--- config.mk ---
export PLATFORM = ihp-sg13g2
export DESIGN_NAME = noc_output_arbiter
export DESIGN_NICKNAME = d
export VERILOG_FILES = /design/src/rtl/noc_output_arbiter.sv
export SDC_FILE = /design/constraint.sdc
export NUM_CORES = 1
export LEC_CHECK = 0
export ABC_CLOCK_PERIOD_IN_PS = 6850
export BUFFER_PORTS_ARGS = -buffer_cell sg13g2_buf_4
export CORE_MARGIN = 20
export CORE_UTILIZATION = 30
export CTS_BUF_LIST = sg13g2_buf_8
export DETAILED_ROUTE_END_ITERATION = 12
export PLACE_DENSITY = 0.62
export SYNTH_ARGS = -nofsm -noshare
export SYNTH_HDL_FRONTEND = slang
export SYNTH_SLANG_ARGS = --single-unit
--- constraint.sdc ---
create_clock -name clk -period 6.85 [get_ports clk]
set_input_delay 1.37 -clock clk [delete_from_list [all_inputs] [get_ports clk]]
set_output_delay 1.37 -clock clk [all_outputs]
set_load 0.05 [all_outputs]
--- src/rtl/noc_output_arbiter.sv ---
// Wormhole output-port arbiter: round-robin choice among input flit queues,
// grant held from head to tail, popped flit forwarded on a registered link.
module noc_output_arbiter #(
   parameter int N_PORTS = 5,
   parameter int FLIT_W  = 16
) (
   input  logic                      clk,
   input  logic                      rst,
   input  logic [N_PORTS-1:0]        req_i,
   input  logic [N_PORTS*FLIT_W-1:0] data_i,
   input  logic                      ready_i,
   output logic [N_PORTS-1:0]        pop_req_o,
   output logic [FLIT_W-1:0]         data_o,
   output logic                      valid_o,
   output logic [N_PORTS-1:0]        grant_o,
   output logic                      busy_o,
   output logic                      proto_err_o
);

   localparam int PTR_W = (N_PORTS > 1) ? $clog2(N_PORTS) : 1;

   localparam logic S_IDLE   = 1'b0;
   localparam logic S_LOCKED = 1'b1;

   localparam logic [1:0] T_HEAD   = 2'b01;
   localparam logic [1:0] T_TAIL   = 2'b10;
   localparam logic [1:0] T_SINGLE = 2'b11;

   logic              r_state;
   logic [PTR_W-1:0]  r_rr_ptr;
   logic [PTR_W-1:0]  r_owner;
   logic [FLIT_W-1:0] r_data;
   logic              r_valid;
   logic              r_proto_err;

   logic [N_PORTS-1:0] w_eligible;
   logic [N_PORTS-1:0] w_bad_head;
   logic               w_found;
   logic [PTR_W-1:0]   w_winner;
   logic [PTR_W:0]     w_idx;
   logic [PTR_W-1:0]   w_sel;
   logic               w_pop;
   logic [FLIT_W-1:0]  w_sel_flit;
   logic [1:0]         w_sel_type;
   logic [N_PORTS-1:0] w_pop_vec;
   logic [N_PORTS-1:0] w_grant;

   function automatic logic [PTR_W-1:0] f_inc(input logic [PTR_W-1:0] p);
      if (int'(p) == N_PORTS - 1) return '0;
      return p + PTR_W'(1);
   endfunction

   // Type bit FLIT_W-2 is set exactly for head (01) and single (11) flits.
   always_comb begin
      w_eligible = '0;
      w_bad_head = '0;
      for (int k = 0; k < N_PORTS; k++) begin
         w_eligible[k] = req_i[k] &  data_i[k*FLIT_W + FLIT_W - 2];
         w_bad_head[k] = req_i[k] & ~data_i[k*FLIT_W + FLIT_W - 2];
      end
   end

   always_comb begin
      w_found  = 1'b0;
      w_winner = '0;
      w_idx    = '0;
      for (int i = 0; i < N_PORTS; i++) begin
         w_idx = {1'b0, r_rr_ptr} + (PTR_W+1)'(i);
         if (w_idx >= (PTR_W+1)'(N_PORTS)) w_idx = w_idx - (PTR_W+1)'(N_PORTS);
         if (!w_found && w_eligible[w_idx[PTR_W-1:0]]) begin
            w_found  = 1'b1;
            w_winner = w_idx[PTR_W-1:0];
         end
      end
   end

   always_comb begin
      if (r_state == S_IDLE) begin
         w_sel = w_winner;
         w_pop = w_found & ready_i & ~rst;
      end else begin
         w_sel = r_owner;
         w_pop = req_i[r_owner] & ready_i & ~rst;
      end
      w_sel_flit = data_i[int'(w_sel)*FLIT_W +: FLIT_W];
      w_sel_type = w_sel_flit[FLIT_W-1 -: 2];
      w_pop_vec  = w_pop ? (N_PORTS'(1) << w_sel) : '0;
      w_grant    = (r_state == S_LOCKED) ? (N_PORTS'(1) << r_owner) : w_pop_vec;
   end

   always_ff @(posedge clk or posedge rst) begin
      if (rst) begin
         r_state     <= S_IDLE;
         r_rr_ptr    <= '0;
         r_owner     <= '0;
         r_data      <= '0;
         r_valid     <= 1'b0;
         r_proto_err <= 1'b0;
      end else begin
         r_valid <= w_pop;
         if (w_pop) r_data <= w_sel_flit;
         if (r_state == S_IDLE) begin
            if (|w_bad_head) r_proto_err <= 1'b1;
            if (w_pop) begin
               if (w_sel_type == T_SINGLE) begin
                  r_rr_ptr <= f_inc(w_winner);
               end else begin
                  r_state <= S_LOCKED;
                  r_owner <= w_winner;
               end
            end
         end else if (w_pop) begin
            // A head or single inside a locked packet is flagged but still forwarded.
            if (w_sel_type == T_TAIL) begin
               r_state  <= S_IDLE;
               r_rr_ptr <= f_inc(r_owner);
            end else if (w_sel_type == T_HEAD || w_sel_type == T_SINGLE) begin
               r_proto_err <= 1'b1;
            end
         end
      end
   end

   assign pop_req_o   = w_pop_vec;
   assign grant_o     = rst ? '0 : w_grant;
   assign busy_o      = (r_state == S_LOCKED) & ~rst;
   assign data_o      = r_data;
   assign valid_o     = r_valid;
   assign proto_err_o = r_proto_err;

endmodule

# == After elaboration in Yosys (flattened, before gate mapping) ==
# Cells that the tools add are included.
# totals
register_bits,25
in_bits,88
out_inout_bits,29
wordCells,137
# classes
addsub,11
n_lt_le_gt_ge,11
eq_ne,9
shifts,3
muxes,59
bitwise,23
reduce_logical,15
# op_table
operator,n
$shiftx A80 B8 Y16,1
$mux W3,20
$mux W1,30
$lt A3 B4 Y1 const B,6
$bmux W1 S3,6
$ge A4 B3 Y1 const B,4
$and A1 B1 Y1,15
$mux W5,3
$sub A3 B3 Y3 const B,5
$shl A1 B3 Y5 const A,2
$add A3 B2 Y4 const B,2
$not A1 Y1,8
$add A3 B1 Y3 const B,2
$eq A3 B3 Y1 const B,2
$ne A2 B1 Y1 const B,3
$reduce_and A3 Y1,2
$reduce_or A5 Y1,1
$add A3 B1 Y4 const B,1
$add A3 B3 Y4 const B,1
$eq A2 B2 Y1 const B,2
$logic_and A1 B1 Y1,4
$logic_not A1 Y1,4
$reduce_and A4 Y1,1
$reduce_bool A2 Y1,2
other kinds (4),4

# == Longest topological paths before layout ==
# Gate-level depths: netlist of run 1.
# depth
ltp_word,27
depth_mapped,16
ltp_nobuf,11

# == Least setup slack after synthesis of run 1 ==
# Ideal clock, no wire load.
# synth_path
path_kind,input -> output
startpoint,in data_i[62]
endpoint,out grant_o[3]
arrival_ns,3.279
t_required_ns,5.480
slack_ns,2.201
stages,13
path_buffers,4
cell_sequence,buf_16 -> and2_2 -> buf_8 -> mux2_1 -> mux4_1 -> nor4_2 -> nor3_2 -> o21ai_1 -> and2_1 -> buf_8 -> buf_2 -> nand2_1 -> o21ai_1
# synth_between
elab_chain_cells,22
word_cells_on_any_way,37
cone_classes,1 x shift; 25 x mux; 3 x bitwise; 8 x reduce/logical
# synth_lines
element,line,rtl
from (decl),10,"input logic [N_PORTS*FLIT_W-1:0] data_i,"
$and A1 B1 Y1 (*),58,w_eligible[k] = req_i[k] & data_i[k*FLIT_W + FLIT_W - 2];
$bmux W1 S3,70,if (!w_found && w_eligible[w_idx[PTR_W-1:0]]) begin
$mux W1 (not written as such),70,
$mux W1,70,
$logic_not A1 Y1,70,
$logic_and A1 B1 Y1,70,
$mux W1,70,
$logic_not A1 Y1,70,
[5 not listed],n/a,
$logic_not A1 Y1,70,
$logic_and A1 B1 Y1,70,
$mux W1,70,
$and A1 B1 Y1 (2 in a row),80,w_pop = w_found & ready_i & ~rst;
$mux W1,78,if (r_state == S_IDLE) begin
$mux W5 (*),87,w_pop_vec = w_pop ? (N_PORTS'(1) << w_sel) : '0;
$mux W5 (*),88,w_grant = (r_state == S_LOCKED) ? (N_PORTS'(1) << r_owner) : w_pop_vec;
$mux W5 (*),125,assign grant_o = rst ? '0 : w_grant;
to (decl),15,"output logic [N_PORTS-1:0] grant_o,"
# Every way passes the cells marked *; elsewhere a longest branch is shown, timed or not. The select of a mux whose other input is x is not followed.

# == Worst setup path in the final report of run 1 ==
# layout_path
startpoint,in req_i[1]
endpoint,out grant_o[2]
# layout_between
elab_chain_cells,22
word_cells_on_any_way,41
cone_classes,1 x shift; 27 x mux; 5 x bitwise; 8 x reduce/logical
# layout_lines
element,line,rtl
from (decl),9,"input logic [N_PORTS-1:0] req_i,"
$and A1 B1 Y1,58,
$bmux W1 S3,70,
$mux W1 (not written as such),70,
$mux W1,70,
$logic_not A1 Y1,70,
$logic_and A1 B1 Y1,70,
$mux W1,70,
$logic_not A1 Y1,70,
[5 not listed],n/a,
$logic_not A1 Y1,70,
$logic_and A1 B1 Y1,70,
$mux W1,70,
$and A1 B1 Y1 (2 in a row),80,
$mux W1,78,
$mux W5 (*),87,
$mux W5 (*),88,
$mux W5 (*),125,
# Marked as above.

==> results of run 1 <==
-- stage by stage --
| stage | cells | instance area, um2 | worst slack [ns] |
|---|---|---|---|
| finish | 492 | 6820 | 2.29 |
| global route | 492 | 6820 | 2.15 |
| CTS | 492 | 6820 | 2.32 |
| detailed placement | 484 | 6690 | 2.33 |
| global placement | 484 | 6690 | 2.37 |
| floorplan | 374 | 5540 | 2.20 |
-- power groups by stage --
stage | Clock [mW] | Combinational [mW] | Sequential, mW
5_1_grt | 0.0984 | 1.13 | 0.324
6_report | 0.0920 | 1.05 | 0.318
3_5_place_dp | 0 | 1.04 | 0.319
2_1_floorplan | 0 | 0.845 | 0.370
3_3_place_gp | 0 | 1.03 | 0.319
4_1_cts | 0.0933 | 1.04 | 0.318
-- kinds of logic (layout without fill, tap and decap cells) --
logic type	Yosys count	count (layout)	share of synthesized area, %
mux	25	25	14.4
compound gates	102	102	19.5
flops	25	25	22.1
xor+xnor	5	5	1.31
simple gates	163	163	27.0
buf+inv	54	172	15.7
-- critical path, delay by kind of cell --
family,cells,cell delay [ns]
simple gates,5,0.85
compound gates,5,0.76
buf+inv,2,0.20
-- state kept, by name (all words and copies together) (netlist names) --
name         cells
r_rr_ptr         3
valid_o          1
data_o          16
proto_err_o      1
r_state          1
r_owner          3
-- path summary, 6_finish.rpt --
check                                        startpoint                    end  slack (ns)  depth (start not counted)
worst max-delay path                           req_i[1]             grant_o[2]        2.29                         12
worst max register to register  r_rr_ptr[2]$_DFFE_PP0P_  data_o[8]$_DFFE_PP0P_        3.98                         13
worst min register to register    data_o[7]$_DFFE_PP0P_  data_o[7]$_DFFE_PP0P_        0.28                          2
worst min-delay path              data_o[7]$_DFFE_PP0P_  data_o[7]$_DFFE_PP0P_        0.28                          2
max in group asynchronous                           rst  data_o[7]$_DFFE_PP0P_        4.70                          5
min in group asynchronous                           rst  data_o[6]$_DFFE_PP0P_        1.69                          3
-- cell type report --
type	count	area [um2]	share of cell area (%)
clock buffer	5	118	1.73
clock inverter	3	16.3	0.239
timing repair buffer	150	1930	28.3
inverter	14	85.3	1.25
multi-input combinational	295	3450	50.5
sequential	25	1220	18.0
-- layout by cell type, fill, tap and decap left out, types with 6 or more instances in the layout --
cell type	n
a21o_1	11
a21oi_1	17
a221oi_1	8
a22oi_1	31
and2_1	9
buf_1	34
buf_4	116
dfrbpq_1	25
inv_1	14
mux4_1	17
nand2_1	42
nand3_1	20
nor2_1	30
nor2b_1	6
nor3_1	12
o21ai_1	32
or4_1	7
-- routing by layer --
layer	vias up	global-route usage, %	part of all wire (%)
Metal5	-	0	0
Metal4	0	0.205	3.4
Metal3	100	10.3	42
Metal2	1507	17.8	54
Metal1	1641	-	-
==> run_results.csv, run 1 <==
group,metric,value,unit
sta,fin_tns_setup,0,ns
sta,skew,0.00248,ns
detailed_routing,drt_pass1_iterations,4,
clock_tree,cts_buffers,5,
clock_tree,clockBufferDepth,2,
final_layout,final_util,38.1,%
sta,finalHoldViolations,0,
critical_path,crit_type,"primary input to primary output",
grt,track_usage,6.84,%
detailed_routing,routed_wl,16100,um
power,p_leak,741,nW
floorplanning,die_y,176,um
synthesis,synth_common_cells,"42 x nand2_1, 32 x o21ai_1, 31 x a22oi_1",
floorplanning,core_area,0.0179,mm2
detailed_routing,drc,0,
synthesis,yosysWarnings,1,
sta,tightestPinTransition,0.390,ns
sta,drv_slew,0,
synthesis,syn_nets,462,
detailed_routing,wl_metal2,8740,um
floorplanning,die-width,176,um
power,swShare,45.2,%
outcome,status,"completed",
synthesis,ys_seq_area_share,22.1,%
critical_path,crit_slowest_cell,"or4_1",
grt,grt_max_degree,9,
synthesis,post-synth-top-count-cell,"nand2_1",
synthesis,synth_ff_type,"dfrbpq_1",
grt,grt_pass1_vias,3324,
power,power_switching,660,uW
clock_tree,cts_resized,0,
worst_hold_path,hold_path.class,"flop to flop",
detailed_routing,antenna_left,0,
synthesis,synth.top_cell.area_share,22.1,%
sta,rsz0062_at_grt,"false",
final_layout,drive_gt1_share,28.7,%
synthesis,syn_avg_cell_area,14.8,um2
synthesis,synthTopCellsByArea,"dfrbpq_1 22%, mux4_1 12%, a22oi_1 6.1%, nand2_1 5.5%, o21ai_1 5.2%",
sta,period_minus_slack,4.56,ns
clock_tree,root_buffer,"buf_8",
floorplanning,taps,0,
final_layout,nNetsFinal,579,
sta,whs,0.281,ns
clock_tree,cts_setup_buffers,0,
detailed_routing,wl_metal4,553,um
floorplanning,ios,117,
placement,port_buffers,116,
power,pwr-share-comb,71.9,%
grt,grt_overflow,0,
clock_tree,h-tree-depth,2,
detailed_routing,vias_per_cell,6.60,
floorplanning,die_area,0.0310,mm2
final_layout,fillers,1145,
clock_tree,cts_tree,"built",
sta,timing.slew.headroom,84.5,%
sta,fmax,219,MHz
power,clkPwrFrac,6.3,%
critical_path,cp_cell_sequence,"buf_4 -> and2_1 -> a21oi_2 -> a22oi_1 -> or4_1 -> a21o_1 -> o21ai_1 -> and2_1 -> nand2_1 -> nor3_1 -> a21o_1 -> buf_4",
placement,gp_congestion,0.517,
grt,antenna_found_initial,0,
power,vdd_drop_max,3570,uV
power,p_int,800,uW
critical_path,cp-start-kind,"primary input",
detailed_routing,vias,3248,
power,power_density,214,mW/mm2
critical_path,max_stage_delay,0.24,ns
detailed_routing,wire_per_inst,32.8,um
final_layout,n_antenna_cell,0,
detailed_routing,dr_wl_metal3,6820,um
synthesis,netlist_instances,374,
floorplanning,start_util,31.0,%
placement,dp_hpwl,14100,um
final_layout,areaGrowthSynthToFinish,23.1,%
critical_path,end_kind,"primary output",
synthesis,synth_area,0.00554,mm2
power,finalPower,1.46,mW
grt,grt_first_pass_wirelength,23900,um
floorplanning,rows,35,
clock_tree,clock_sink_count,25,
sta,fanout_violations,0,
flow_run,max_cap_viol_count,0,
sta,fin_crit_sh,66.6,%
synthesis,synth-seq-cells,25,
clock_tree,postCtsHoldBufs,0,
critical_path,required,5.48,ns
detailed_routing,first_iter_violations,244,
sta,setup_viol,0,
synthesis,synth_cell_types,41,
clock_tree,path_clk_slew,0.03,ns
critical_path,cp_max_fo,6,
clock_tree,clk_latency,0.14,ns
synthesis,yosysTopAreaCell,"dfrbpq_1",
power,seqPwrFrac,21.8,%
critical_path,worstPathArrival,3.19,ns
(Power assumes the default switching activity.)
==> run 2: changes to the inputs <==
ABC_AREA = 1   (was not set)
ABC_CLOCK_PERIOD_IN_PS = 3800   (was 6850)
PLACE_DENSITY = 0.66   (was 0.62)
clock period = 3.8 ns   (was 6.85 ns; I/O delays follow)
==> run_results.csv, run 2 <==
group,metric,value,unit
final_layout,drive_gt1_share,29.2,%
detailed_routing,vias,3113,
final_layout,final_util,44.2,%
final_layout,nNetsFinal,608,
clock_tree,postCtsHoldBufs,0,
clock_tree,clockBufferDepth,2,
sta,fin_tns_setup,0,ns
clock_tree,clock_sink_count,25,
sta,timing.slew.headroom,88.0,%
critical_path,crit_top_cell,"nand2_2",
placement,gp_congestion,0.659,
power,p_leak,529,nW
critical_path,path_delay_family,"simple AND/OR/NAND/NOR gates",
flow_run,max_cap_viol_count,0,
final_layout,fin_area,0.00622,mm2
grt,grt_overflow,0,
synthesis,synth_xor_area_share,0.669,%
clock_tree,clk_latency,0.15,ns
sta,finalHoldViolations,0,
clock_tree,cts_buffers,5,
critical_path,cp_cell_sequence,"buf_4 -> nand2_1 -> inv_1 -> nand3_1 -> nand2_2 -> nand2b_2 -> nand3_1 -> nand2_2 -> o21ai_1 -> nor2b_1 -> nand3_1 -> nor2b_2 -> nor2_2 -> nand2_2 -> nand2_2 -> nor2_2 -> nor2b_1 -> nand2_1 -> o21ai_1 -> buf_4",
synthesis,synthMuxAreaShare,0.418,%
synthesis,synth_common_cells,"74 x nand2_1, 44 x a22oi_1, 44 x inv_1",
clock_tree,cts_resized,0,
power,vdd_drop_max,5930,uV
synthesis,synth_ff_type,"dfrbpq_1",
synthesis,post-synth-top-count-cell,"nand2_1",
final_layout,most-common-layout-cells,"116 x buf_4, 74 x nand2_1, 47 x inv_1",
critical_path,crit_type,"primary input to primary output",
synthesis,synth-compound-area-share,22.8,%
critical_path,max_stage_delay,0.21,ns
grt,grt_first_pass_wirelength,21500,um
sta,fin_ws,0.300,ns
placement,dpl_worst_slack,0.320,ns
floorplanning,die_y,160,um
sta,period_minus_slack,3.50,ns
grt,track_usage,7.43,%
power,power_density,373,mW/mm2
synthesis,yosysTopAreaCell,"dfrbpq_1",
power,finalPower,2.32,mW
detailed_routing,drc,0,
sta,drv_slew,0,
detailed_routing,vias_per_cell,5.98,
synthesis,ys_seq_area_share,28.2,%
floorplanning,rows,31,
placement,dp_hpwl,12400,um
synthesis,synth_area,0.00434,mm2
detailed_routing,drt_pass1_iterations,4,
final_layout,fillers,908,
sta,fanout_violations,0,
clock_tree,cts_tree,"built",
floorplanning,ios,117,
synthesis,synth.top_cell.area_share,28.2,%
synthesis,netlist_instances,388,
critical_path,cp-start-kind,"primary input",
floorplanning,die_area,0.0257,mm2
grt,antenna_found_initial,0,
sta,fmax,286,MHz
critical_path,crit_slowest_cell,"nor2b_1",
clock_tree,path_clk_slew,0.03,ns
floorplanning,start_util,30.9,%
placement,port_buffers,116,
floorplanning,core_area,0.0141,mm2
critical_path,reg2reg_depth,24,
critical_path,worstPathArrival,2.74,ns
final_layout,n_antenna_cell,0,
sta,fin_crit_sh,92.1,%
final_layout,final_common_cell,"buf_4",
synthesis,synth_comb_area_leader,"simple AND/OR/NAND/NOR gates",
sta,skew,0.00509,ns
synthesis,synthTopCellsByArea,"dfrbpq_1 28%, nand2_1 12%, a22oi_1 11%, o21ai_1 8.2%, nor2_1 5.7%",
floorplanning,taps,0,
critical_path,path_buf_inv,3,
synthesis,synth-seq-cells,25,
detailed_routing,first_iter_violations,171,
critical_path,end_kind,"primary output",
clock_tree,root_buffer,"buf_8",
outcome,status,"completed",
sta,tightestPinTransition,0.301,ns
synthesis,syn_nets,476,
final_layout,largest_reg_flops,16,
detailed_routing,antenna_left,0,
grt,grt_pass1_vias,3160,
synthesis,yosysWarnings,1,
critical_path,cp_max_fo,8,
worst_hold_path,hold_path.class,"flop to flop",
critical_path,crit_cells,20,
critical_path,required,3.04,ns
detailed_routing,wire_per_inst,27.3,um
clock_tree,h-tree-depth,2,
floorplanning,die-width,160,um
worst_hold_path,min_path_cells,2,
synthesis,synth_cell_types,27,
sta,rsz0062_at_grt,"false",
grt,grt_max_degree,9,
synthesis,yosys.area_share.simple,40.4,%
detailed_routing,routed_wl,14200,um
placement,placed_area,0.00608,mm2
clock_tree,cts_setup_buffers,0,
final_layout,areaGrowthSynthToFinish,43.3,%
synthesis,syn_avg_cell_area,11.2,um2
sta,setup_viol,0,
-- run 2: cell types whose count changed in the layout (fill, tap and decap cells not counted), moves of 7 or more --
cell      delta
or4_1        -7
inv_1       +33
o21ai_1      +7
mux4_1      -17
buf_1       -16
a22oi_1     +13
a21o_1      -10
nor3_1       -7
nand2_1     +32
and2_1       +7
nand2_2     +12
a221oi_1     -8
-- run 2: stage by stage --
| stage | cells | hold slack [ns] |
|---|---|---|
| 6_report | 521 | 0.303 |
| 5_1_grt | 521 | 0.335 |
| 4_1_cts | 521 | 0.306 |
| 3_5_place_dp | 513 | 0.298 |
| 3_3_place_gp | 513 | 0.300 |
| 2_1_floorplan | 388 | 0.308 |
-- run 2: power by group --
group,internal [mW],switching (mW)
logic,0.571,1.02
registers,0.503,0.0541
clock network,0.0997,0.0713
-- run 2: routing by layer --
| metal | wire length, um | GRT usage [%] |
|---|---|---|
| Metal5 | 17 | 0 |
| Metal2 | 6760 | 17.3 |
| Metal4 | 516 | 0.229 |
| Metal3 | 6950 | 12.7 |
-- run 2: kinds of logic (layout without fill, tap and decap cells) --
kind of cell	after synthesis	count (layout)
AND/OR/NAND/NOR	205	205
AO/OA/AOI/OAI	100	100
buffers and inverters	55	188
flip-flops	25	25
XOR/XNOR	2	2
multiplexers	1	1
-- run 2: layout make-up --
| class | instances | area [um2] | share of cell area [%] |
|---|---|---|---|
| Inverter | 46 | 254 | 4.09 |
| Timing Repair Buffer | 134 | 1810 | 29.2 |
| Clock buffer | 5 | 118 | 1.90 |
| Clock inverter | 3 | 16.3 | 0.263 |
| Sequential cell | 25 | 1220 | 19.7 |
| Multi-Input combinational cell | 308 | 2790 | 44.9 |
-- run 2: tightest hold or removal path, cell delays in order (launching register included) --
cell and delay (ns):
dfrbpq_1 0.18, a21oi_1 0.05, o21ai_1 0.04
-- run 2: final timing paths --
path	end	from	slack [ns]
worst max-delay path	grant_o[3]	req_i[3]	0.30
max in group asynchronous	data_o[8]$_DFFE_PP0P_	rst	2.34
worst max register to register	r_rr_ptr[0]$_DFFE_PP0P_	r_rr_ptr[2]$_DFFE_PP0P_	1.08
min in group asynchronous	data_o[15]$_DFFE_PP0P_	rst	0.90
worst min-delay path	proto_err_o$_DFFE_PP0P_	proto_err_o$_DFFE_PP0P_	0.30
worst min register to register	proto_err_o$_DFFE_PP0P_	proto_err_o$_DFFE_PP0P_	0.30
==> run 3: changes to the inputs <==
ABC_CLOCK_PERIOD_IN_PS = not set   (was 3800)
RECOVER_POWER = 50   (was not set)
==> run_results.csv, run 3 (same netlist as run 2, synthesis figures left out) <==
group,metric,value,unit
outcome,status,"completed",
detailed_routing,drt_pass1_iterations,4,
floorplanning,die_y,160,um
sta,timing.slew.headroom,88.3,%
grt,grt_overflow,0,
worst_hold_path,hold_path.class,"flop to flop",
clock_tree,cts_resized,0,
sta,whs,0.302,ns
sta,rsz0062_at_grt,"false",
floorplanning,start_util,30.9,%
final_layout,final_common_cell,"buf_4",
placement,port_buffers,116,
critical_path,max_stage_delay,0.20,ns
detailed_routing,wire_per_inst,27.3,um
final_layout,nNetsFinal,608,
floorplanning,ios,117,
final_layout,drive_gt1_share,25.5,%
grt,grt_pass1_vias,3160,
sta,drv_slew,0,
critical_path,path_delay_family,"simple AND/OR/NAND/NOR gates",
grt,grt_max_degree,9,
sta,tightestPinTransition,0.293,ns
critical_path,crit_top_cell,"nand2_2",
sta,period_minus_slack,3.49,ns
sta,fanout_violations,0,
final_layout,most-common-layout-cells,"97 x buf_4, 74 x nand2_1, 47 x inv_1",
critical_path,cp-start-kind,"primary input",
grt,track_usage,7.43,%
placement,gp_congestion,0.659,
detailed_routing,vias,3097,
detailed_routing,maxUsedRoutingLayer,"Metal4",
sta,finalHoldViolations,0,
critical_path,path_buf_inv,3,
grt,antenna_found_initial,0,
sta,setup_viol,0,
clock_tree,h-tree-depth,2,
clock_tree,clockBufferDepth,2,
clock_tree,cts_buffers,5,
sta,fin_tns_setup,0,ns
critical_path,end_kind,"primary output",
critical_path,crit_slowest_cell,"nor2b_1",
clock_tree,root_buffer,"buf_8",
grt,grt_first_pass_wirelength,21500,um
floorplanning,rows,31,
detailed_routing,first_iter_violations,170,
final_layout,n_antenna_cell,0,
clock_tree,cts_tree,"built",
detailed_routing,antenna_left,0,
final_layout,areaGrowthSynthToFinish,40.1,%
floorplanning,taps,0,
clock_tree,cts_setup_buffers,0,
clock_tree,path_clk_slew,0.03,ns
flow_run,max_cap_viol_count,0,
sta,skew,0.00516,ns
critical_path,cp_cell_sequence,"buf_4 -> nand2_1 -> inv_1 -> nand3_1 -> nand2_2 -> nand2b_2 -> nand3_1 -> nand2_2 -> o21ai_1 -> nor2b_1 -> nand3_1 -> nor2b_2 -> nor2_2 -> nand2_2 -> nand2_2 -> nor2_2 -> nor2b_1 -> nand2_1 -> o21ai_1 -> buf_4",
critical_path,required,3.04,ns
floorplanning,die_area,0.0257,mm2
critical_path,crit_type,"primary input to primary output",
detailed_routing,vias_per_cell,5.94,
detailed_routing,drc,0,
power,vdd_drop_max,5930,uV
critical_path,worstPathArrival,2.73,ns
detailed_routing,wl_metal4,518,um
sta,fmax,287,MHz
floorplanning,core_area,0.0141,mm2
clock_tree,clk_latency,0.15,ns
clock_tree,postCtsHoldBufs,0,
clock_tree,clock_sink_count,25,
critical_path,cp_max_fo,8,
power,power_density,373,mW/mm2
placement,dp_hpwl,12400,um
sta,fin_crit_sh,91.8,%
detailed_routing,dr_wl_metal3,6960,um
power,p_leak,532,nW
detailed_routing,routed_wl,14200,um
final_layout,largest_reg_flops,16,
floorplanning,die-width,160,um
detailed_routing,wl_metal2,6760,um
final_layout,instances_no_fill,521,
placement,dp.cells,513,
[run 3: cell types whose count changed in the layout (fill, tap and decap cells not counted)]
cell / previous run / this run
buf_1: 18 / 37
buf_4: 116 / 97
[run 3: power breakdown]
group / total (mW) / switching (mW) / internal [mW]
logic: 1.54 / 1.02 / 0.526
clock network: 0.172 / 0.0717 / 0.0997
registers: 0.554 / 0.0512 / 0.503
[run 3: metrics by stage]
step / setup WS [ns] / total power, mW / area [um2] / utilization, %
after floorplan: 0.303 / 1.67 / 4340 / -
after global placement: 0.384 / 2.12 / 6080 / 43.3
after detailed placement: 0.320 / 2.13 / 6080 / 43.3
after CTS: 0.320 / 2.30 / 6220 / 44.2
after global routing: 0.105 / 2.44 / 6080 / 43.2
final: 0.312 / 2.27 / 6080 / 43.2
[run 3: worst paths after layout]
| check | slack (ns) | end | depth (start not counted) | startpoint |
|---|---|---|---|---|
| setup / recovery | 0.31 | grant_o[3] | 20 | req_i[3] |
| hold / removal | 0.30 | proto_err_o$_DFFE_PP0P_ | 2 | proto_err_o$_DFFE_PP0P_ |
| setup reg to reg | 1.07 | r_rr_ptr[0]$_DFFE_PP0P_ | 24 | r_rr_ptr[2]$_DFFE_PP0P_ |
| hold reg to reg | 0.30 | proto_err_o$_DFFE_PP0P_ | 2 | proto_err_o$_DFFE_PP0P_ |
| max in group asynchronous | 2.31 | data_o[8]$_DFFE_PP0P_ | 4 | rst |
| min in group asynchronous | 0.93 | data_o[15]$_DFFE_PP0P_ | 2 | rst |
[run 3: cell type report]
| cell class | instances | area, um2 |
|---|---|---|
| Clock buffer | 5 | 118 |
| Sequential cell | 25 | 1220 |
| Timing Repair Buffer | 134 | 1680 |
| Fill cell | 921 | 7980 |
| Inverter | 46 | 254 |
| Clock inverter | 3 | 16.3 |
| Multi-Input combinational cell | 308 | 2790 |
[run 3: worst min-delay path: stages, from the launching register on]
cell	delay [ns]
dfrbpq_1	0.18
a21oi_1	0.05
o21ai_1	0.04
[run 3: routing by layer]
| metal | GRT usage [%] | vias to the layer above |
|---|---|---|
| Metal5 | 0 | - |
| Metal4 | 0.229 | 0 |
| Metal3 | 12.7 | 81 |
| Metal2 | 17.3 | 1421 |
| Metal1 | - | 1595 |
